===== src/rtl/collision_pkg.sv =====
// Shared field layout, widths and FSM states for the platform/fence collision scanner.
// Table records are packed by the world map stage; the slice positions below mirror that packing.
package collision_pkg;

   localparam int REC_W = 29;  // bits per packed table record
   localparam int SUM_W = 11;  // one bit wider than any coordinate, so sums never wrap
   localparam int IDX_W = 4;   // entry index width, tables hold up to 16 entries

   // Ground record: x_start, y, length
   localparam int GX_LO = 0;
   localparam int GX_HI = 9;
   localparam int GY_LO = 10;
   localparam int GY_HI = 18;
   localparam int GL_LO = 19;
   localparam int GL_HI = 28;

   // Fence record: y_start, x, length
   localparam int FY_LO = 0;
   localparam int FY_HI = 8;
   localparam int FX_LO = 9;
   localparam int FX_HI = 18;
   localparam int FL_LO = 19;
   localparam int FL_HI = 28;

   localparam int DEF_N_GROUND = 16;
   localparam int DEF_N_FENCE  = 16;
   localparam int DEF_PLAYER_W = 16;
   localparam int DEF_PLAYER_H = 16;
   localparam int DEF_SNAP     = 4;
   localparam int DEF_REACH    = 2;

   typedef enum logic [1:0] {
      IDLE,
      SCAN_G,
      SCAN_F,
      DONE
   } state_t;

endpackage


===== src/rtl/platform_collision_scanner_if.sv =====
// Frame request, live terrain tables and contact results between world map, scanner and player motion.
interface platform_collision_scanner_if
   import collision_pkg::*;
#(
   parameter int N_GROUND = DEF_N_GROUND,
   parameter int N_FENCE  = DEF_N_FENCE
);

   logic                             start;
   logic [9:0]                       player_x;
   logic [9:0]                       player_y;
   logic [N_GROUND-1:0][REC_W-1:0]   info_ground;
   logic [N_FENCE-1:0][REC_W-1:0]    info_fence;
   logic                             busy;
   logic                             done;
   logic                             on_ground;
   logic [8:0]                       ground_y;
   logic [IDX_W-1:0]                 ground_idx;
   logic                             blocked_left;
   logic                             blocked_right;

   modport master (
      output start, player_x, player_y, info_ground, info_fence,
      input  busy, done, on_ground, ground_y, ground_idx, blocked_left, blocked_right
   );

   modport slave (
      input  start, player_x, player_y, info_ground, info_fence,
      output busy, done, on_ground, ground_y, ground_idx, blocked_left, blocked_right
   );

endinterface


===== src/rtl/span_overlap.sv =====
// Combinational 1-D interval test: [a_lo, a_lo+a_len) intersects [b_lo, b_lo+b_len).
// Comparisons only add, so an interval starting at 0 never underflows.
module span_overlap
   import collision_pkg::*;
(
   input  logic [SUM_W-1:0] a_lo,
   input  logic [SUM_W-1:0] a_len,
   input  logic [SUM_W-1:0] b_lo,
   input  logic [SUM_W-1:0] b_len,
   output logic             overlap
);

   assign overlap = ((a_lo + a_len) > b_lo) && (a_lo < (b_lo + b_len));

endmodule


===== src/rtl/platform_collision_scanner.sv =====
// Once-per-frame player-vs-terrain contact resolver: walks ground entries, then fence entries,
// one per cycle, and publishes on_ground / landing height / side block flags on a done pulse.
module platform_collision_scanner
   import collision_pkg::*;
#(
   parameter int N_GROUND = DEF_N_GROUND,
   parameter int N_FENCE  = DEF_N_FENCE,
   parameter int PLAYER_W = DEF_PLAYER_W,
   parameter int PLAYER_H = DEF_PLAYER_H,
   parameter int SNAP     = DEF_SNAP,
   parameter int REACH    = DEF_REACH
)(
   input  logic                         Clk,
   input  logic                         Reset_n,
   platform_collision_scanner_if.slave  bus
);

   state_t            state, state_nxt;
   logic [9:0]        px, py;
   logic [IDX_W-1:0]  idx;
   logic              idx_last;

   logic              acc_hit, acc_left, acc_right;
   logic [8:0]        acc_y;
   logic [IDX_W-1:0]  acc_idx;

   logic              on_ground_q, left_q, right_q, done_q;
   logic [8:0]        ground_y_q;
   logic [IDX_W-1:0]  ground_idx_q;

   // Current entry fields; tables are read live so moving platforms are seen where they are now
   logic [REC_W-1:0]       g_rec, f_rec;
   logic [GX_HI-GX_LO:0]   g_x;
   logic [GY_HI-GY_LO:0]   g_y;
   logic [GL_HI-GL_LO:0]   g_len;
   logic [FY_HI-FY_LO:0]   f_y;
   logic [FX_HI-FX_LO:0]   f_x;
   logic [FL_HI-FL_LO:0]   f_len;

   assign g_rec = bus.info_ground[idx];
   assign f_rec = bus.info_fence[idx];
   assign g_x   = g_rec[GX_HI:GX_LO];
   assign g_y   = g_rec[GY_HI:GY_LO];
   assign g_len = g_rec[GL_HI:GL_LO];
   assign f_y   = f_rec[FY_HI:FY_LO];
   assign f_x   = f_rec[FX_HI:FX_LO];
   assign f_len = f_rec[FL_HI:FL_LO];

   logic [SUM_W-1:0] px_w, py_w, bottom, right_edge, gy_w, fx_w;
   logic             g_x_ok, g_y_ok, g_hit, f_y_ok, f_left, f_right;

   assign px_w       = SUM_W'(px);
   assign py_w       = SUM_W'(py);
   assign bottom     = py_w + SUM_W'(PLAYER_H);
   assign right_edge = px_w + SUM_W'(PLAYER_W);
   assign gy_w       = SUM_W'(g_y);
   assign fx_w       = SUM_W'(f_x);

   span_overlap u_ground_x (
      .a_lo    (px_w),
      .a_len   (SUM_W'(PLAYER_W)),
      .b_lo    (SUM_W'(g_x)),
      .b_len   (SUM_W'(g_len)),
      .overlap (g_x_ok)
   );

   span_overlap u_fence_y (
      .a_lo    (py_w),
      .a_len   (SUM_W'(PLAYER_H)),
      .b_lo    (SUM_W'(f_y)),
      .b_len   (SUM_W'(f_len)),
      .overlap (f_y_ok)
   );

   // Zero-length entries are empty slots and must never register a contact
   assign g_y_ok  = (gy_w <= bottom) && (bottom < (gy_w + SUM_W'(SNAP)));
   assign g_hit   = (g_len != '0) && g_x_ok && g_y_ok;
   assign f_left  = (f_len != '0) && f_y_ok && (fx_w <= px_w) && ((fx_w + SUM_W'(REACH)) >= px_w);
   assign f_right = (f_len != '0) && f_y_ok && (fx_w >= right_edge)
                    && (fx_w <= (right_edge + SUM_W'(REACH)));

   always_comb begin
      // NOTE: defaults first so every path assigns every variable and no latch is inferred.
      state_nxt = state;
      idx_last  = 1'b0;
      case (state)
         IDLE:    if (bus.start) state_nxt = SCAN_G;
         SCAN_G: begin
            idx_last = (idx == IDX_W'(N_GROUND - 1));
            if (idx_last) state_nxt = SCAN_F;
         end
         SCAN_F: begin
            idx_last = (idx == IDX_W'(N_FENCE - 1));
            if (idx_last) state_nxt = DONE;
         end
         DONE:    state_nxt = IDLE;
         default: state_nxt = IDLE;
      endcase
   end

   always_ff @(posedge Clk or negedge Reset_n) begin
      if (!Reset_n) state <= IDLE;
      else          state <= state_nxt;
   end

   // NOTE: sequential state uses non-blocking assignments so all registers update from pre-edge values.
   always_ff @(posedge Clk or negedge Reset_n) begin
      if (!Reset_n) begin
         px           <= '0;
         py           <= '0;
         idx          <= '0;
         acc_hit      <= 1'b0;
         acc_y        <= '0;
         acc_idx      <= '0;
         acc_left     <= 1'b0;
         acc_right    <= 1'b0;
         done_q       <= 1'b0;
         on_ground_q  <= 1'b0;
         ground_y_q   <= '0;
         ground_idx_q <= '0;
         left_q       <= 1'b0;
         right_q      <= 1'b0;
      end else begin
         done_q <= 1'b0;
         case (state)
            IDLE: begin
               if (bus.start) begin
                  px        <= bus.player_x;
                  py        <= bus.player_y;
                  idx       <= '0;
                  acc_hit   <= 1'b0;
                  acc_y     <= '0;
                  acc_idx   <= '0;
                  acc_left  <= 1'b0;
                  acc_right <= 1'b0;
               end
            end
            SCAN_G: begin
               // Strict less-than keeps the lower index on an equal-height tie
               if (g_hit && (!acc_hit || (g_y < acc_y))) begin
                  acc_hit <= 1'b1;
                  acc_y   <= g_y;
                  acc_idx <= idx;
               end
               idx <= idx_last ? '0 : idx + 1'b1;
            end
            SCAN_F: begin
               acc_left  <= acc_left  | f_left;
               acc_right <= acc_right | f_right;
               idx       <= idx_last ? '0 : idx + 1'b1;
            end
            DONE: begin
               done_q       <= 1'b1;
               on_ground_q  <= acc_hit;
               ground_y_q   <= acc_y;
               ground_idx_q <= acc_idx;
               left_q       <= acc_left;
               right_q      <= acc_right;
            end
            default: ;
         endcase
      end
   end

   assign bus.busy          = (state == SCAN_G) || (state == SCAN_F);
   assign bus.done          = done_q;
   assign bus.on_ground     = on_ground_q;
   assign bus.ground_y      = ground_y_q;
   assign bus.ground_idx    = ground_idx_q;
   assign bus.blocked_left  = left_q;
   assign bus.blocked_right = right_q;

endmodule


===== src/flat_wrapper.sv =====
// flat-port wrapper written by rule: the top's interface ports become plain ports
module platform_collision_scanner_flat import collision_pkg::*;
#(
   parameter int N_GROUND = DEF_N_GROUND,
   parameter int N_FENCE  = DEF_N_FENCE,
   parameter int PLAYER_W = DEF_PLAYER_W,
   parameter int PLAYER_H = DEF_PLAYER_H,
   parameter int SNAP     = DEF_SNAP,
   parameter int REACH    = DEF_REACH
)
  (Clk, Reset_n, bus_start, bus_player_x, bus_player_y, bus_info_ground, bus_info_fence, bus_busy, bus_done, bus_on_ground, bus_ground_y, bus_ground_idx, bus_blocked_left, bus_blocked_right);
  platform_collision_scanner_if #(.N_GROUND(N_GROUND), .N_FENCE(N_FENCE)) bus_i ();
  input  logic Clk;
  input  logic Reset_n;
  input wire logic [$bits(bus_i.start)-1:0] bus_start;
  input wire logic [$bits(bus_i.player_x)-1:0] bus_player_x;
  input wire logic [$bits(bus_i.player_y)-1:0] bus_player_y;
  input wire logic [$bits(bus_i.info_ground)-1:0] bus_info_ground;
  input wire logic [$bits(bus_i.info_fence)-1:0] bus_info_fence;
  output wire logic [$bits(bus_i.busy)-1:0] bus_busy;
  output wire logic [$bits(bus_i.done)-1:0] bus_done;
  output wire logic [$bits(bus_i.on_ground)-1:0] bus_on_ground;
  output wire logic [$bits(bus_i.ground_y)-1:0] bus_ground_y;
  output wire logic [$bits(bus_i.ground_idx)-1:0] bus_ground_idx;
  output wire logic [$bits(bus_i.blocked_left)-1:0] bus_blocked_left;
  output wire logic [$bits(bus_i.blocked_right)-1:0] bus_blocked_right;
  assign bus_i.start = bus_start;
  assign bus_i.player_x = bus_player_x;
  assign bus_i.player_y = bus_player_y;
  assign bus_i.info_ground = bus_info_ground;
  assign bus_i.info_fence = bus_info_fence;
  assign bus_busy = bus_i.busy;
  assign bus_done = bus_i.done;
  assign bus_on_ground = bus_i.on_ground;
  assign bus_ground_y = bus_i.ground_y;
  assign bus_ground_idx = bus_i.ground_idx;
  assign bus_blocked_left = bus_i.blocked_left;
  assign bus_blocked_right = bus_i.blocked_right;
  platform_collision_scanner #(.N_GROUND(N_GROUND), .N_FENCE(N_FENCE), .PLAYER_W(PLAYER_W), .PLAYER_H(PLAYER_H), .SNAP(SNAP), .REACH(REACH)) u_core (.Clk(Clk), .Reset_n(Reset_n), .bus(bus_i));
endmodule

===== config.mk =====
export PLATFORM = asap7
export DESIGN_NAME = platform_collision_scanner_flat
export DESIGN_NICKNAME = d
export VERILOG_FILES = /design/src/rtl/collision_pkg.sv /design/src/rtl/platform_collision_scanner_if.sv /design/src/rtl/span_overlap.sv /design/src/rtl/platform_collision_scanner.sv /design/src/flat_wrapper.sv
export SDC_FILE = /design/constraint.sdc
export NUM_CORES = 1
export LEC_CHECK = 0
export ABC_AREA = 1
export CAP_MARGIN = 10
export CORE_AREA = 1 1 32 32.2
export CORNER = WC
export CTS_CLUSTER_SIZE = 24
export DETAILED_ROUTE_END_ITERATION = 10
export DIE_AREA = 0 0 33 33.2
export DONT_BUFFER_PORTS = 1
export PLACE_DENSITY = 0.44
export SLEW_MARGIN = 5
export SYNTH_ARGS = -nofsm -noshare
export SYNTH_HDL_FRONTEND = slang
export SYNTH_SLANG_ARGS = --single-unit

===== constraint.sdc =====
# times in ps, capacitances in fF
create_clock -name Clk -period 1889 [get_ports Clk]
set_input_delay 283.35 -clock Clk [delete_from_list [all_inputs] [get_ports Clk]]
set_output_delay 283.35 -clock Clk [all_outputs]
set_load 1 [all_outputs]

===== asap7_excerpts/config.mk =====
# From asap7/config.mk (excerpt)
# The design's config.mk overrides what is set with ?=.
export DONT_USE_CELLS          = *x1p*_ASAP7* *xp*_ASAP7*
export DONT_USE_CELLS          += SDF* ICG*
export IO_PLACER_H             ?= M4
export IO_PLACER_V             ?= M5
export PLACE_DENSITY ?= 0.60
export MIN_ROUTING_LAYER       ?= M2
export MIN_CLK_ROUTING_LAYER   ?= M4
export MAX_ROUTING_LAYER       ?= M7

===== asap7_excerpts/tech.lef =====
# From asap7/lef/asap7_tech_1x_201209.lef (excerpt)
LAYER M2
  TYPE ROUTING ;
  DIRECTION HORIZONTAL ;
  WIDTH 0.018 ;
  PITCH 0.045 0.036 ;
END M2
LAYER M3
  TYPE ROUTING ;
  DIRECTION VERTICAL ;
  PITCH 0.036 ;
  WIDTH 0.018 ;
END M3
LAYER M4
  TYPE ROUTING ;
  DIRECTION HORIZONTAL ;
  PITCH 0.048 ;
  WIDTH 0.024 ;
END M4
LAYER M5
  TYPE ROUTING ;
  DIRECTION VERTICAL ;
  PITCH 0.048 ;
  WIDTH 0.024 ;
END M5
LAYER M6
  TYPE ROUTING ;
  DIRECTION HORIZONTAL ;
  PITCH 0.064 ;
  WIDTH 0.032 ;
END M6
LAYER M7
  TYPE ROUTING ;
  DIRECTION VERTICAL ;
  PITCH 0.064 ;
  WIDTH 0.032 ;
  TYPE ROUTING ;
  DIRECTION VERTICAL ;
END M7
# From asap7/lef/asap7sc7p5t_28_R_1x_220121a.lef (excerpt)
SITE asap7sc7p5t
  CLASS CORE ;
  SIZE 0.054 BY 0.270 ;
END asap7sc7p5t

===== asap7_excerpts/setRC.tcl =====
# From asap7/setRC.tcl (excerpt)
# kohm/um and fF/um, for estimates until the routed wires are extracted.
set_layer_rc -layer M2 -resistance 4.62311E-02 -capacitance 1.84542E-01
set_layer_rc -layer M3 -resistance 3.63251E-02 -capacitance 1.53955E-01
set_layer_rc -layer M4 -resistance 2.03083E-02 -capacitance 1.89434E-01
set_layer_rc -layer M5 -resistance 1.93005E-02 -capacitance 1.71593E-01
set_layer_rc -layer M6 -resistance 1.18619E-02 -capacitance 1.76146E-01
set_layer_rc -layer M7 -resistance 1.25311E-02 -capacitance 1.47030E-01
set_wire_rc -signal -resistance 3.23151E-02 -capacitance 1.73323E-01
set_wire_rc -clock -resistance 5.13971E-02 -capacitance 1.44549E-01

===== asap7_excerpts/cells.lib =====
/* Parts of the Liberty data used for synthesis and timing (excerpt, values as in the source). It
   holds, for a selection of cell families, the type with the most instances after synthesis (run
   1). It also covers part of the worst setup path after synthesis (run 1). Some of that path's arcs
   have their delay table, in full. Units and nominal conditions, the same in each file, are given
   once. Everything else is left out. */
/* asap7/lib/NLDM/asap7sc7p5t_AO_RVT_SS_nldm_211120.lib.gz */
library (asap7sc7p5t_AO_RVT_SS_nldm_211120) {
  delay_model : table_lookup;
  capacitive_load_unit (1,ff);
  leakage_power_unit : "1pW";
  time_unit : "1ps";
  voltage_unit : "1V";
  nom_temperature : 100;
  nom_voltage : 0.63;
  operating_conditions (PVT_0P63V_100C) {
    process : 1;
    temperature : 100;
    voltage : 0.63;
  }
  cell (AOI21x1_ASAP7_75t_R) {
    area : 0.11664;
    leakage_power () {
      value : 1808.77;
    }
    pin (Y) {
      direction : output;
      function : "(!A1 * !B) + (!A2 * !B)";
    }
    pin (A1) {
      direction : input;
      capacitance : 1.02945;
    }
    pin (A2) {
      direction : input;
      capacitance : 0.885352;
    }
    pin (B) {
      direction : input;
      capacitance : 1.06635;
    }
  }
}
/* asap7/lib/NLDM/asap7sc7p5t_INVBUF_RVT_SS_nldm_220122.lib.gz */
library (asap7sc7p5t_INVBUF_RVT_SS_nldm_211120) {
  lu_table_template (delay_template_7x7_x1) {
    variable_1 : input_net_transition;
    variable_2 : total_output_net_capacitance;
  }
  cell (INVx1_ASAP7_75t_R) {
    area : 0.04374;
    leakage_power () {
      value : 707.158;
    }
    pin (Y) {
      direction : output;
      function : "!A";
      timing () {
        related_pin : "A";
        timing_sense : negative_unate;
        timing_type : combinational;
        cell_fall (delay_template_7x7_x1) {
          index_1 ("5, 10, 20, 40, 80, 160, 320");
          index_2 ("0.72, 1.44, 2.88, 5.76, 11.52, 23.04, 46.08");
          values ( \
            "8.10077, 11.6397, 18.61, 32.5206, 60.4052, 116.053, 227.272", \
            "10.0385, 13.475, 20.5114, 34.4091, 62.2385, 117.783, 229.035", \
            "13.3213, 17.2632, 24.2587, 38.2193, 66.037, 121.527, 232.688", \
            "17.9629, 23.5335, 31.9242, 45.8725, 73.6283, 129.002, 240.03", \
            "24.2246, 32.2549, 44.0278, 61.344, 89.3587, 144.255, 254.776", \
            "32.7812, 43.8698, 60.0924, 84.6722, 119.795, 176.055, 286.655", \
            "43.8774, 59.4999, 82.2933, 116.631, 166.354, 236.966, 349.355" \
          );
        }
      }
    }
    pin (A) {
      direction : input;
      capacitance : 0.578766;
    }
  }
}
/* asap7/lib/NLDM/asap7sc7p5t_OA_RVT_SS_nldm_211120.lib.gz */
library (asap7sc7p5t_OA_RVT_SS_nldm_211120) {
  cell (OAI21x1_ASAP7_75t_R) {
    area : 0.11664;
    leakage_power () {
      value : 1909.21;
    }
    pin (Y) {
      direction : output;
      function : "(!A1 * !A2) + (!B)";
    }
    pin (A1) {
      direction : input;
      capacitance : 1.02824;
    }
    pin (A2) {
      direction : input;
      capacitance : 0.874367;
    }
    pin (B) {
      direction : input;
      capacitance : 1.16756;
    }
  }
}
/* asap7/lib/NLDM/asap7sc7p5t_SIMPLE_RVT_SS_nldm_211120.lib.gz */
library (asap7sc7p5t_SIMPLE_RVT_SS_nldm_211120) {
  lu_table_template (delay_template_7x7_x1) {
    variable_1 : input_net_transition;
    variable_2 : total_output_net_capacitance;
  }
  cell (NAND2x1_ASAP7_75t_R) {
    area : 0.08748;
    leakage_power () {
      value : 1019.9;
    }
    pin (Y) {
      direction : output;
      function : "(!A) + (!B)";
      timing () {
        related_pin : "A";
        timing_sense : negative_unate;
        timing_type : combinational;
        cell_rise (delay_template_7x7_x1) {
          index_1 ("5, 10, 20, 40, 80, 160, 320");
          index_2 ("0.72, 1.44, 2.88, 5.76, 11.52, 23.04, 46.08");
          values ( \
            "15.0962, 19.883, 29.2549, 47.7918, 84.6969, 158.391, 305.688", \
            "16.7544, 21.5823, 30.9931, 49.4975, 86.3887, 160.096, 307.408", \
            "20.3222, 25.1208, 34.5319, 53.1347, 90.0094, 163.691, 310.89", \
            "27.0473, 32.5429, 42.1174, 60.3528, 97.3364, 171.251, 318.23", \
            "36.5192, 44.0199, 56.3233, 75.6876, 112.783, 186.234, 333.076", \
            "49.6106, 59.9014, 76.6312, 102.907, 143.096, 216.843, 363.528", \
            "67.8863, 81.7722, 104.887, 140.586, 195.538, 278.349, 425.004" \
          );
        }
      }
    }
    pin (A) {
      direction : input;
      capacitance : 0.924899;
    }
    pin (B) {
      direction : input;
      capacitance : 0.924444;
    }
  }
  cell (NOR2x1_ASAP7_75t_R) {
    area : 0.08748;
    leakage_power () {
      value : 1352.53;
    }
    pin (Y) {
      direction : output;
      function : "(!A * !B)";
    }
    pin (A) {
      direction : input;
      capacitance : 0.940205;
    }
    pin (B) {
      direction : input;
      capacitance : 0.955654;
    }
  }
}

# Cells and area after synthesis (run 1), for the excerpt's cell types
# cell_type n total_area_um2
set synth_cell_usage {}
lappend synth_cell_usage {OAI21x1 345 40.241}
lappend synth_cell_usage {NAND2x1 309 27.031}
lappend synth_cell_usage {NOR2x1 267 23.357}
lappend synth_cell_usage {AOI21x1 254 29.627}
lappend synth_cell_usage {INVx1 195 8.529}
lappend synth_cell_usage {{other types (42)} 1121 143.832}
lappend synth_cell_usage {total 2491 272.617}

# Slew, load and delay along the worst setup path after synthesis (run 1)
# Ideal clock, no wire load.
dict set report synth_path_start {
  kind {input to register}
  input_arrival_ps 283.4
}
# cell_type arc edge_in_out in_slew_ps fanout load_cap_fF arc_delay_ps
set synth_arcs {}
lappend synth_arcs {OA21x2 {A2 to Y} {fall to fall} 0.0 1 1.17 34.2}
lappend synth_arcs {OAI21x1 {B to Y} {fall to rise} 16.6 1 0.89 12.7}
lappend synth_arcs {AOI21x1 {A2 to Y} {rise to fall} 30.2 1 1.02 18.2}
lappend synth_arcs {OAI21x1 {A1 to Y} {fall to rise} 22.5 2 1.60 26.0}
lappend synth_arcs {INVx1 {A to Y} {rise to fall} 36.1 2 2.19 26.5}
lappend synth_arcs {NOR2x1 {B to Y} {fall to rise} 29.6 4 3.23 35.9}
lappend synth_arcs {XNOR2x2 {A to Y} {rise to fall} 54.3 4 3.60 73.1}
lappend synth_arcs {NOR2x1 {B to Y} {fall to rise} 29.8 1 1.02 20.8}
lappend synth_arcs {AOI21x1 {A1 to Y} {rise to fall} 26.4 3 2.38 25.5}
lappend synth_arcs {OAI21x1 {A2 to Y} {fall to rise} 33.2 3 2.91 36.3}
lappend synth_arcs {NAND2x1 {B to Y} {rise to fall} 54.6 2 1.54 25.7}
lappend synth_arcs {AO21x1 {A1 to Y} {fall to fall} 29.1 2 1.47 41.5}
lappend synth_arcs {NAND2x1 {A to Y} {fall to rise} 22.6 1 1.79 28.4}
lappend synth_arcs {NAND2x2 {A to Y} {rise to fall} 37.2 2 2.08 19.4}
lappend synth_arcs {AOI21x1 {B to Y} {fall to rise} 21.9 5 4.27 43.0}
lappend synth_arcs {BUFx6f {A to Y} {rise to rise} 71.1 10 8.74 47.3}
lappend synth_arcs {OAI21x1 {A2 to Y} {rise to fall} 28.5 1 1.17 18.8}
lappend synth_arcs {OAI21x1 {B to Y} {fall to rise} 24.1 1 0.53 13.1}
dict set report synth_capture {
  arrival_ps 829.9
  required_ps 1848.9
  slack_ps 1019.1
}

==> metrics.md, run 1 <==
| Metric | Value |
|---|---|
| Clock Tree Buf Depth | 2 |
| Worst path top cell family by delay | buffers and inverters |
| Pin count of the biggest net entering global routing | 80 |
| Pre-antenna DRT Iters | 4 |
| Avg Cell Area, Syn | about 0.11 µm² |
| Die area | around 1100 µm² |
| Post-DP HPWL | 9920 µm |
| M4 wire len | 1770 µm |
| Routed M2 length | 4220 µm |
| WL per Instance | 4.35 µm |
| Slew @ Worst Pin | around 340 ps |
| Antenna Cells | 0 |
| CP Class | register to register |
| Routed wire length | 11,700 µm |
| Yosys warning count | 1 |
| # Post-CTS Setup Buffers | 0 |
| Unrepaired setup endpoints after global routing | no |
| All-Layer GR Usage | ~12% |
| Top post-synthesis cells by area | OAI21x1 (15%), OA21x2 (12%), AOI21x1 (11%) |
| Fillcell total | about 4,600 |
| DRC Markers | 0 |
| Crit path DAT | ~1400 ps |
| Hold buffers post-CTS | 0 |
| Slew Limit Headroom | -5.55% |
| Status | finished, violations left |
| Gpl congestion | about 0.64 |
| R2r setup slk | 568 ps |
| Post-synthesis sequential area ratio | 8.20% |
| Syn Inst Count | between 2,000 and 2,500 |
| Width of the chip | about 33 µm |
| Final ANT Viol Nets | 0 |
| Worst Hold Class | register to register |
| FP Rows | 115 |
| Post_cts resized | 0 |
| Root buffer cell | BUFx8 |
| Max Freq | roughly 0.76 GHz |
| Required time of the critical path | around 1900 ps |
| Post-route minimum period | about 1300 ps |
| Top cell type's share of synthesized area | approximately 15% |
| Fin nets | approximately 3,300 |
| Sink Count | 59 |
| Tcrit/Tclk final | a little over two thirds |
| CP peak stage delay | about 160 ps |
| Top-count cell post-synth | OAI21x1 |
| Violated checks | slew limit |
| DR vias | 23,600 |
| TritonCTS clock tree | done |
| Critical-path maximum fanout | between 60 and 70 |
| DR vias/cell | about 8.8 |
| Max cap viols | 0 |
| Worst Clk Skew | slightly below 5 ps |
| Setup violations, final | 0 |
| Worst-Skew Late Latency | just under 80 ps |
| Slew Viols, Final | 33 |
| Crit path cell chain | BUFx3 > BUFx5 > BUFx5 > OA21x2 > OAI21x1 > AOI21x1 > OAI21x1 > INVx1 > NOR2x1 > XNOR2x2 > INVx1 > NAND2x1 > AOI21x1 > OAI21x1 > NAND3x1 > AOI21x1 > NAND2x1 > NAND2x2 > AOI21x1 > OAI21x1 > OAI21x1 |
| Initial Utilization | 28.4% |
| Iter 0 DRT Violations | ~370 |
| M3 WL | 4750 µm |
| Startpoint Class | register |
| Die Y | between 30 and 40 µm |
| H-tree depth | 3 |
| CP dominant cell by count | OAI21x1 |
| CTS Buf Count | 9 |
| WP buf/inv | 5 |
| Congestion Overflow GR | 0 |
| Synth cell count leaders | OAI21x1 (345), OA21x2 (323), NAND2x1 (309) |
| Share of cells above drive strength 1 | between 20% and 30% |
| Port buffer count | 0 |
| Ys flop type | DFFASRHQNx1 |
| Post-Syn Area | ~270 µm² |
| P&R area growth vs syn | -1.22% |
| First-pass GRT wire length | 15,800 µm |
| Final hold violations | 0 |
| Critical path endpoint category | register |
| Clk pin slew, worst setup/hold paths | around 23 ps |
| Core ar. | 961 µm² |
| #FFs+latches synth | 59 |
| Async SR Flop Fraction | 100% |
| CP max stage cell | DFFASRHQNx1 |
| Final setup TNS | 0 ps |
| Synth area leader | OAI21x1 |
| Post-synth cell types | 47 |
| Number of global-route vias before repair | approximately 22,000 |
| I/O pin total | roughly 970 |
-- flip-flops by register name, indices dropped and copies added (netlist names) --
signal / flops
u_core.acc_right: 1
u_core.bus.done: 1
u_core.bus.blocked_left: 1
u_core.bus.on_ground: 1
u_core.bus.ground_y: 9
u_core.bus.ground_idx: 4
u_core.acc_idx: 4
u_core.acc_y: 9
u_core.state: 2
u_core.bus.blocked_right: 1
u_core.px: 10
u_core.acc_hit: 1
u_core.acc_left: 1
u_core.idx: 4
u_core.py: 10
-- path summary, 6_finish.rpt --
path,from,to,cells after the start
setup / recovery,u_core.idx[1],u_core.acc_y[2],21
min in group asynchronous,Reset_n,u_core.bus.done,0
hold reg to reg,u_core.acc_y[1],u_core.acc_y[1],1
setup reg to reg,u_core.idx[1],u_core.acc_y[2],21
max in group asynchronous,Reset_n,u_core.px[3],0
hold / removal,u_core.acc_y[1],u_core.acc_y[1],1
-- layout by cell type (no fill, tap or decap), drive strengths merged, types with 11 or more instances in the layout --
master     instances
TIEHI             59
XOR2              51
AO21              93
NOR3              13
AND3              30
AO221             42
OAI22             15
DFFASRHQN         59
OAI21            345
OA21             323
AOI22             13
XNOR2             11
AOI221            49
NOR2             276
AO22              42
INV              203
NAND2            312
AOI21            254
OR3               13
BUF               46
AND2              76
NAND3             24
-- worst register-to-register path, stage delays in order (launching register included) --
cell and delay, ps:
DFFASRHQNx1 164, BUFx3 101, BUFx5 140, BUFx5 177, OA21x2 78, OAI21x1 20
AOI21x1 28, OAI21x1 29, INVx1 41, NOR2x1 44, XNOR2x2 65, INVx1 31
NAND2x1 21, AOI21x1 24, OAI21x1 21, NAND3x1 37, AOI21x1 24, NAND2x1 35
NAND2x2 22, AOI21x1 112, OAI21x1 50, OAI21x1 20
-- final cells by class --
cell class                 instances  area (µm²)  share of cell area, %
multi-input combinational       2027         221                   82.1
timing repair buffer              34        3.59                   1.33
clock buffer                      12        1.79                  0.666
tap                              288        8.40                   3.12
tie                               59        2.58                  0.958
clock inverter                     4       0.321                  0.119
inverter                         199        9.04                   3.36
sequential                        59        22.4                   8.31
-- logic make-up after synthesis --
group	Yosys count	synth area share, %
compound gates	1194	51.2
xor+xnor	62	3.66
fa+ha+maj	9	0.460
buf+inv	404	10.6
flops	59	8.20
other cells	1	0.0160
simple gates	762	25.9
-- metrics by stage --
step                      hold slack [ps]  cells  area, µm²  utilization [%]  setup slack [ps]
after floorplan                      78.7   2549        275                -              1019
after global placement               83.0   2666        267             27.8               607
after detailed placement             83.1   2666        267             27.8               579
after CTS                            83.2   2682        269             28.0               574
after global routing                 85.4   2682        269             28.0               512
final                                83.4   2682        269             28.0               568
-- per-layer routing --
| layer | global-route usage (%) | up-vias | part of all wire [%] |
|---|---|---|---|
| M1 | - | 8377 | - |
| M6 | 0.607 | 8 | 0.51 |
| M3 | 21.0 | 2009 | 41 |
| M7 | 0 | - | 0 |
| M2 | 26.1 | 12600 | 36 |
| M5 | 5.07 | 16 | 7.5 |
| M4 | 8.36 | 598 | 15 |
Power of run 1 is left out: the tool's default activity adds up to more than one toggle a clock period on the data nets, which glitch-free logic cannot reach.
==> inputs of run 2 (changes only) <==
Settings changed: PLACE_DENSITY 0.44 to 0.46.
Clock period 1889 ps to 1140 ps, I/O delays scaled along.
==> metrics.md, run 2 (synthesized netlist as in run 1, its figures left out) <==
| Metric | Value |
|---|---|
| Worst Clk Skew | between 4 and 5 ps |
| Finished Core Util | between 20% and 30% |
| I/O pin total | 969 |
| Max cap viols | 0 |
| Max Freq | about 0.92 GHz |
| Worst Hold Class | input pin to async pin |
| WP buf/inv | 5 |
| Final hold violations | 0 |
| Pre-antenna DRT Iters | 4 |
| Pin count of the biggest net entering global routing | a little over 60 |
| Core ar. | slightly below 1000 µm² |
| Initial Utilization | about 28% |
| TritonCTS clock tree | done |
| Gpl congestion | roughly 0.63 |
| Width of the chip | 33 µm |
| Congestion Overflow GR | 0 |
| Clock Tree Buf Depth | 2 |
| Startpoint Class | register |
| M3 WL | ~4800 µm |
| Unrepaired setup endpoints after global routing | no |
| Hold buffers post-CTS | 0 |
| DP Worst Slack | roughly 67 ps |
| DR vias/cell | 8.77 |
| Slew @ Worst Pin | roughly 280 ps |
| Required time of the critical path | about 1200 ps |
| Final critical-path setup slack | around 58 ps |
| Routed wire length | 11,600 µm |
| CTS Buf Count | 9 |
| CP Class | register to register |
| Critical path endpoint category | register |
| Slew Limit Headroom | a little under an eighth |
| R2r setup slk | between 50 and 60 ps |
| Crit path cell chain | BUFx6f > BUFx5 > AND2x2 > OAI21x1 > INVx1 > OAI21x1 > AOI21x1 > INVx1 > NAND2x1 > NAND3x2 > XOR2x2 > NOR2x1 > AOI21x1 > AOI21x1 > NOR3x1 > NAND2x2 > AOI21x1 > BUFx2 > OAI21x1 > OAI21x1 |
| Status | complete, no violations |
| DRC Markers | 0 |
| Iter 0 DRT Violations | ~400 |
| Post-DP HPWL | 9970 µm |
| DR vias | 23,800 |
| Non-filler cells, final | ~2,700 |
| Share of cells above drive strength 1 | 24.1% |
| Slew Viols, Final | 0 |
| First-pass GRT wire length | between 15,000 and 20,000 µm |
| Post-route minimum period | 1082 ps |
| Crit path DAT | between 1000 and 1500 ps |
| Worst-Skew Late Latency | between 70 and 80 ps |
| Fillcell total | roughly 4,600 |
| Most frequent cells in the layout | OAI21x1 (345), OA21x2 (323), NAND2x1 (309), NOR2x1 (267), AOI21x1 (254) |
| Final ANT Viol Nets | 0 |
| All-Layer GR Usage | between 10% and 20% |
| WL per Instance | between 4 and 5 µm |
| FP Rows | 115 |
| CP peak stage delay | 167 ps |
| Root buffer cell | BUFx8 |
| Most common cell after layout, fill and taps aside | OAI21x1 |
| Tcrit/Tclk final | 95.0% |
| Fin nets | between 3,000 and 4,000 |
| Critical-path maximum fanout | 60 |
| Area of the multi-input gates | around 220 µm² |
| Antenna Cells | 0 |
| Clk pin slew, worst setup/hold paths | approximately 22 ps |
| Post_cts resized | 0 |
| Port buffer count | 0 |
| Sink Count | around 60 |
| Max Used Layer | M7 |
| Final setup TNS | 0 ps |
| H-tree depth | 3 |
| P&R area growth vs syn | 0.396% |
| Number of global-route vias before repair | around 22,000 |
| # Post-CTS Setup Buffers | 0 |
| Worst path top cell family by delay | buffers and inverters |
| CP max stage cell | DFFASRHQNx1 |
| Setup violations, final | 0 |
| M4 wire len | between 1500 and 2000 µm |
| Inst Count DP | about 2,700 |
| Die Y | roughly 33 µm |
| Top flop regs | u_core.px: 10 flops, u_core.py: 10 flops |
| Die area | roughly 1100 µm² |
| Reg area | around 22 µm² |
| Routed M2 length | 4200 µm |
[run 2: cell types whose count changed in the layout (fill, tap and decap cells not counted), sizes merged]
cell  before  now
BUF       46   79
INV      203  201
[run 2: worst paths after layout]
path,from,end,depth (start not counted)
setup / recovery,u_core.idx[0],u_core.acc_y[1],20
hold / removal,Reset_n,u_core.bus.ground_y[4],0
setup reg to reg,u_core.idx[0],u_core.acc_y[1],20
hold reg to reg,u_core.acc_y[2],u_core.acc_y[2],1
max in group asynchronous,Reset_n,u_core.px[6],0
min in group Clk,u_core.acc_y[2],u_core.acc_y[2],1
[run 2: area by class of cell]
cell class,count,share of cell area [%]
multi-input combinational,2027,80.8
clock buffer,14,0.900
sequential,59,8.17
timing repair buffer,65,2.74
tap,288,3.07
tie,59,0.943
inverter,199,3.30
clock inverter,2,0.0533
[run 2: through the flow]
step           hold slack, ps  area [µm²]
3_5_place_dp             83.1         270
3_3_place_gp             83.5         270
2_1_floorplan            78.7         275
4_1_cts                  60.6         273
5_1_grt                  58.0         274
6_report                 62.4         274
[run 2: metal layers]
metal	vias to the layer above	GRT usage, %
M5	14	4.97
M4	644	7.88
M2	12700	26.1
M7	-	0
M6	14	0.687
M3	1966	21.1
M1	8439	-
Power of run 2 is left out for the same reason.
==> inputs of run 3 (changes only) <==
Settings changed: CORE_AREA 1 1 32 32.2 to 1 1 32.6 32.8, DIE_AREA 0 0 33 33.2 to 0 0 33.6 33.8, PLACE_DENSITY 0.46 to 0.48, SYNTH_HIERARCHICAL from default to 1, SYNTH_MINIMUM_KEEP_SIZE from default to 0.
==> metrics.md, run 3 <==
| Metric | Value |
|---|---|
| Post-Syn Area | around 300 µm² |
| CTS Buf Count | 9 |
| Antenna Cells | 0 |
| Congestion Overflow GR | 0 |
| P&R area growth vs syn | 5.62% |
| Die Y | between 30 and 40 µm |
| Top-count cell post-synth | OA21x2 |
| Post-synthesis sequential area ratio | 7.44% |
| CP Class | register to register |
| R2R Path End | u_core/acc_idx[0] |
| Pre-antenna DRT Iters | 4 |
| Min Hold Slack | roughly 64 ps |
| Pin count of the biggest net entering global routing | 60 |
| Clock Tree Buf Depth | 2 |
| Die area | roughly 1100 µm² |
| First-pass GRT wire length | around 16,000 µm |
| Avg Cell Area, Syn | 0.109 µm² |
| Synth area leader | OA21x2 |
| Crit path DAT | 1156 ps |
| Area of the multi-input gates | 247 µm² |
| Finished Core Util | between 30% and 40% |
| Top flop regs | u_core/px: 10 flops, u_core/py: 10 flops |
| DR vias | approximately 27,000 |
| M4 wire len | 1760 µm |
| Gpl congestion | 0.650 |
| Width of the chip | roughly 34 µm |
| Ys flop type | DFFASRHQNx1 |
| All-Layer GR Usage | roughly 12% |
| R2R Path Start | u_core/idx[0] |
| #FFs+latches synth | 59 |
| Status | complete, no violations |
| Async SR Flop Fraction | 100% |
| Port buffer count | 0 |
| TritonCTS clock tree | done |
| CP peak stage delay | 105 ps |
| I/O pin total | a little under 1,000 |
| Slew @ Worst Pin | about 230 ps |
| Fin nets | ~3,800 |
| Worst Clk Skew | roughly 4.8 ps |
| Post-DP HPWL | around 10,000 µm |
| Synth cell count leaders | OA21x2 (406), OAI21x1 (301), NAND2x1 (284) |
| Share of cells above drive strength 1 | between 30% and 40% |
| Iter 0 DRT Violations | about 560 |
| M3 WL | about 5200 µm |
| Final setup TNS | 0 ps |
| Critical path endpoint category | register |
| Final hold violations | 0 |
| FP Rows | around 120 |
| Most frequent cells in the layout | OA21x2 (406), OAI21x1 (301), NAND2x1 (276), INVx1 (255), NOR2x1 (248) |
| Final ANT Viol Nets | 0 |
| R2r setup slk | ~30 ps |
| Core ar. | 996 µm² |
| Setup violations, final | 0 |
| Slew Limit Headroom | 28.7% |
| Required time of the critical path | 1186 ps |
| Reg area | 22.4 µm² |
| Number of global-route vias before repair | between 20,000 and 25,000 |
| Critical path origin | u_core/idx[0] |
| DRC Markers | 0 |
| Most common cell after layout, fill and taps aside | OA21x2 |
| Worst Hold Class | input pin to async pin |
| Tcrit/Tclk final | between 90% and 100% |
| Top post-synthesis cells by area | OA21x2 (14%), OAI21x1 (12%), NAND2x1 (8.3%) |
| Routed M2 length | roughly 4400 µm |
| H-tree depth | 3 |
| Post-synth cell types | 47 |
| Routed wire length | roughly 12,000 µm |
| Unrepaired setup endpoints after global routing | yes |
| Inst Count DP | a little over 3,000 |
| Max Freq | about 0.90 GHz |
| Fillcell total | 5,090 |
| DR vias/cell | 8.44 |
| Syn Inst Count | 2,768 |
| Slew Viols, Final | 0 |
| Non-filler cells, final | about 3,200 |
| Post-route minimum period | approximately 1100 ps |
| Initial Utilization | between 30% and 40% |
| Clk pin slew, worst setup/hold paths | about 21 ps |
| WL per Instance | about 4 µm |
| Sink Count | between 50 and 60 |
| CP max stage cell | DFFASRHQNx1 |
| Startpoint Class | register |
| R2R cell count | 28 |
| Max cap viols | 0 |
| Top cell type's share of synthesized area | 13.8% |
| Critical-path maximum fanout | 9 |
| CP dominant cell by count | OAI21x1 |
| Root buffer cell | BUFx8 |
| Yosys warning count | 35 |
| Worst-Skew Late Latency | about 78 ps |
## run 3: worst max path at each step
stage	depth (start not counted)	to	slack, ps
final	28	u_core/acc_idx[0]	30
after global routing	28	u_core/acc_idx[0]	-7
after CTS	30	u_core/acc_y[7]	4
after detailed placement	28	u_core/acc_y[6]	-8
after global placement	29	u_core/acc_y[6]	4
after floorplan	37	u_core/acc_idx[0]	-22
## run 3: stage by stage
stage / area, µm² / setup WS, ps
final: 318 / 29.9
after global routing: 318 / -7.44
after detailed placement: 308 / -8.45
after floorplan: 311 / -22.3
after global placement: 308 / 4.04
after CTS: 310 / 4.25
## run 3: repair_timing
item / CTS / global route
hold buffers: 0 / 0
cloned: 0 / 15
setup buffers: 0 / 28
resized for setup: 3 / 88
pin swaps: 1 / 33
setup endpoints to repair: 14 / 14
## run 3: cell families (layout without fill, tap and decap cells)
kind of cell / count (synthesis) / in the layout / synth area share [%]
AO/OA/AOI/OAI: 1295 / 1295 / 49.3
AND/OR/NAND/NOR: 785 / 786 / 25.9
buffers and inverters: 500 / 466 / 10.6
XOR/XNOR: 101 / 101 / 5.41
flip-flops: 59 / 59 / 7.44
adder cells (fa/ha/maj): 26 / 26 / 1.26
other: 2 / 136 / 0.0291
## run 3: metal layers
layer | global-route usage [%] | vias up | part of all wire [%]
M5 | 5.07 | 18 | 7.4
M6 | 0.602 | 14 | 0.49
M3 | 21.4 | 2182 | 42
M2 | 26.0 | 14100 | 36
M7 | 0 | - | 0.016
M4 | 7.29 | 687 | 14
M1 | - | 9652 | -
## run 3: cell type report
| type | count | share of cell area [%] |
|---|---|---|
| repair buffers | 165 | 5.60 |
| multi-input cells | 2208 | 77.9 |
| clock inverters | 3 | 0.0735 |
| clock buffers | 13 | 0.670 |
| inverters | 285 | 4.16 |
| well taps | 293 | 2.69 |
| flip-flops and latches | 59 | 7.04 |
| tie cells | 136 | 1.87 |
## run 3: critical path, delay by kind of cell, from the launching register on
| kind | cells | cell delay, ps |
|---|---|---|
| compound gates | 12 | 370 |
| buf+inv | 8 | 304 |
| simple gates | 7 | 183 |
| flops | 1 | 105 |
| xor+xnor | 1 | 84 |
Power of run 3 is left out for the same reason.
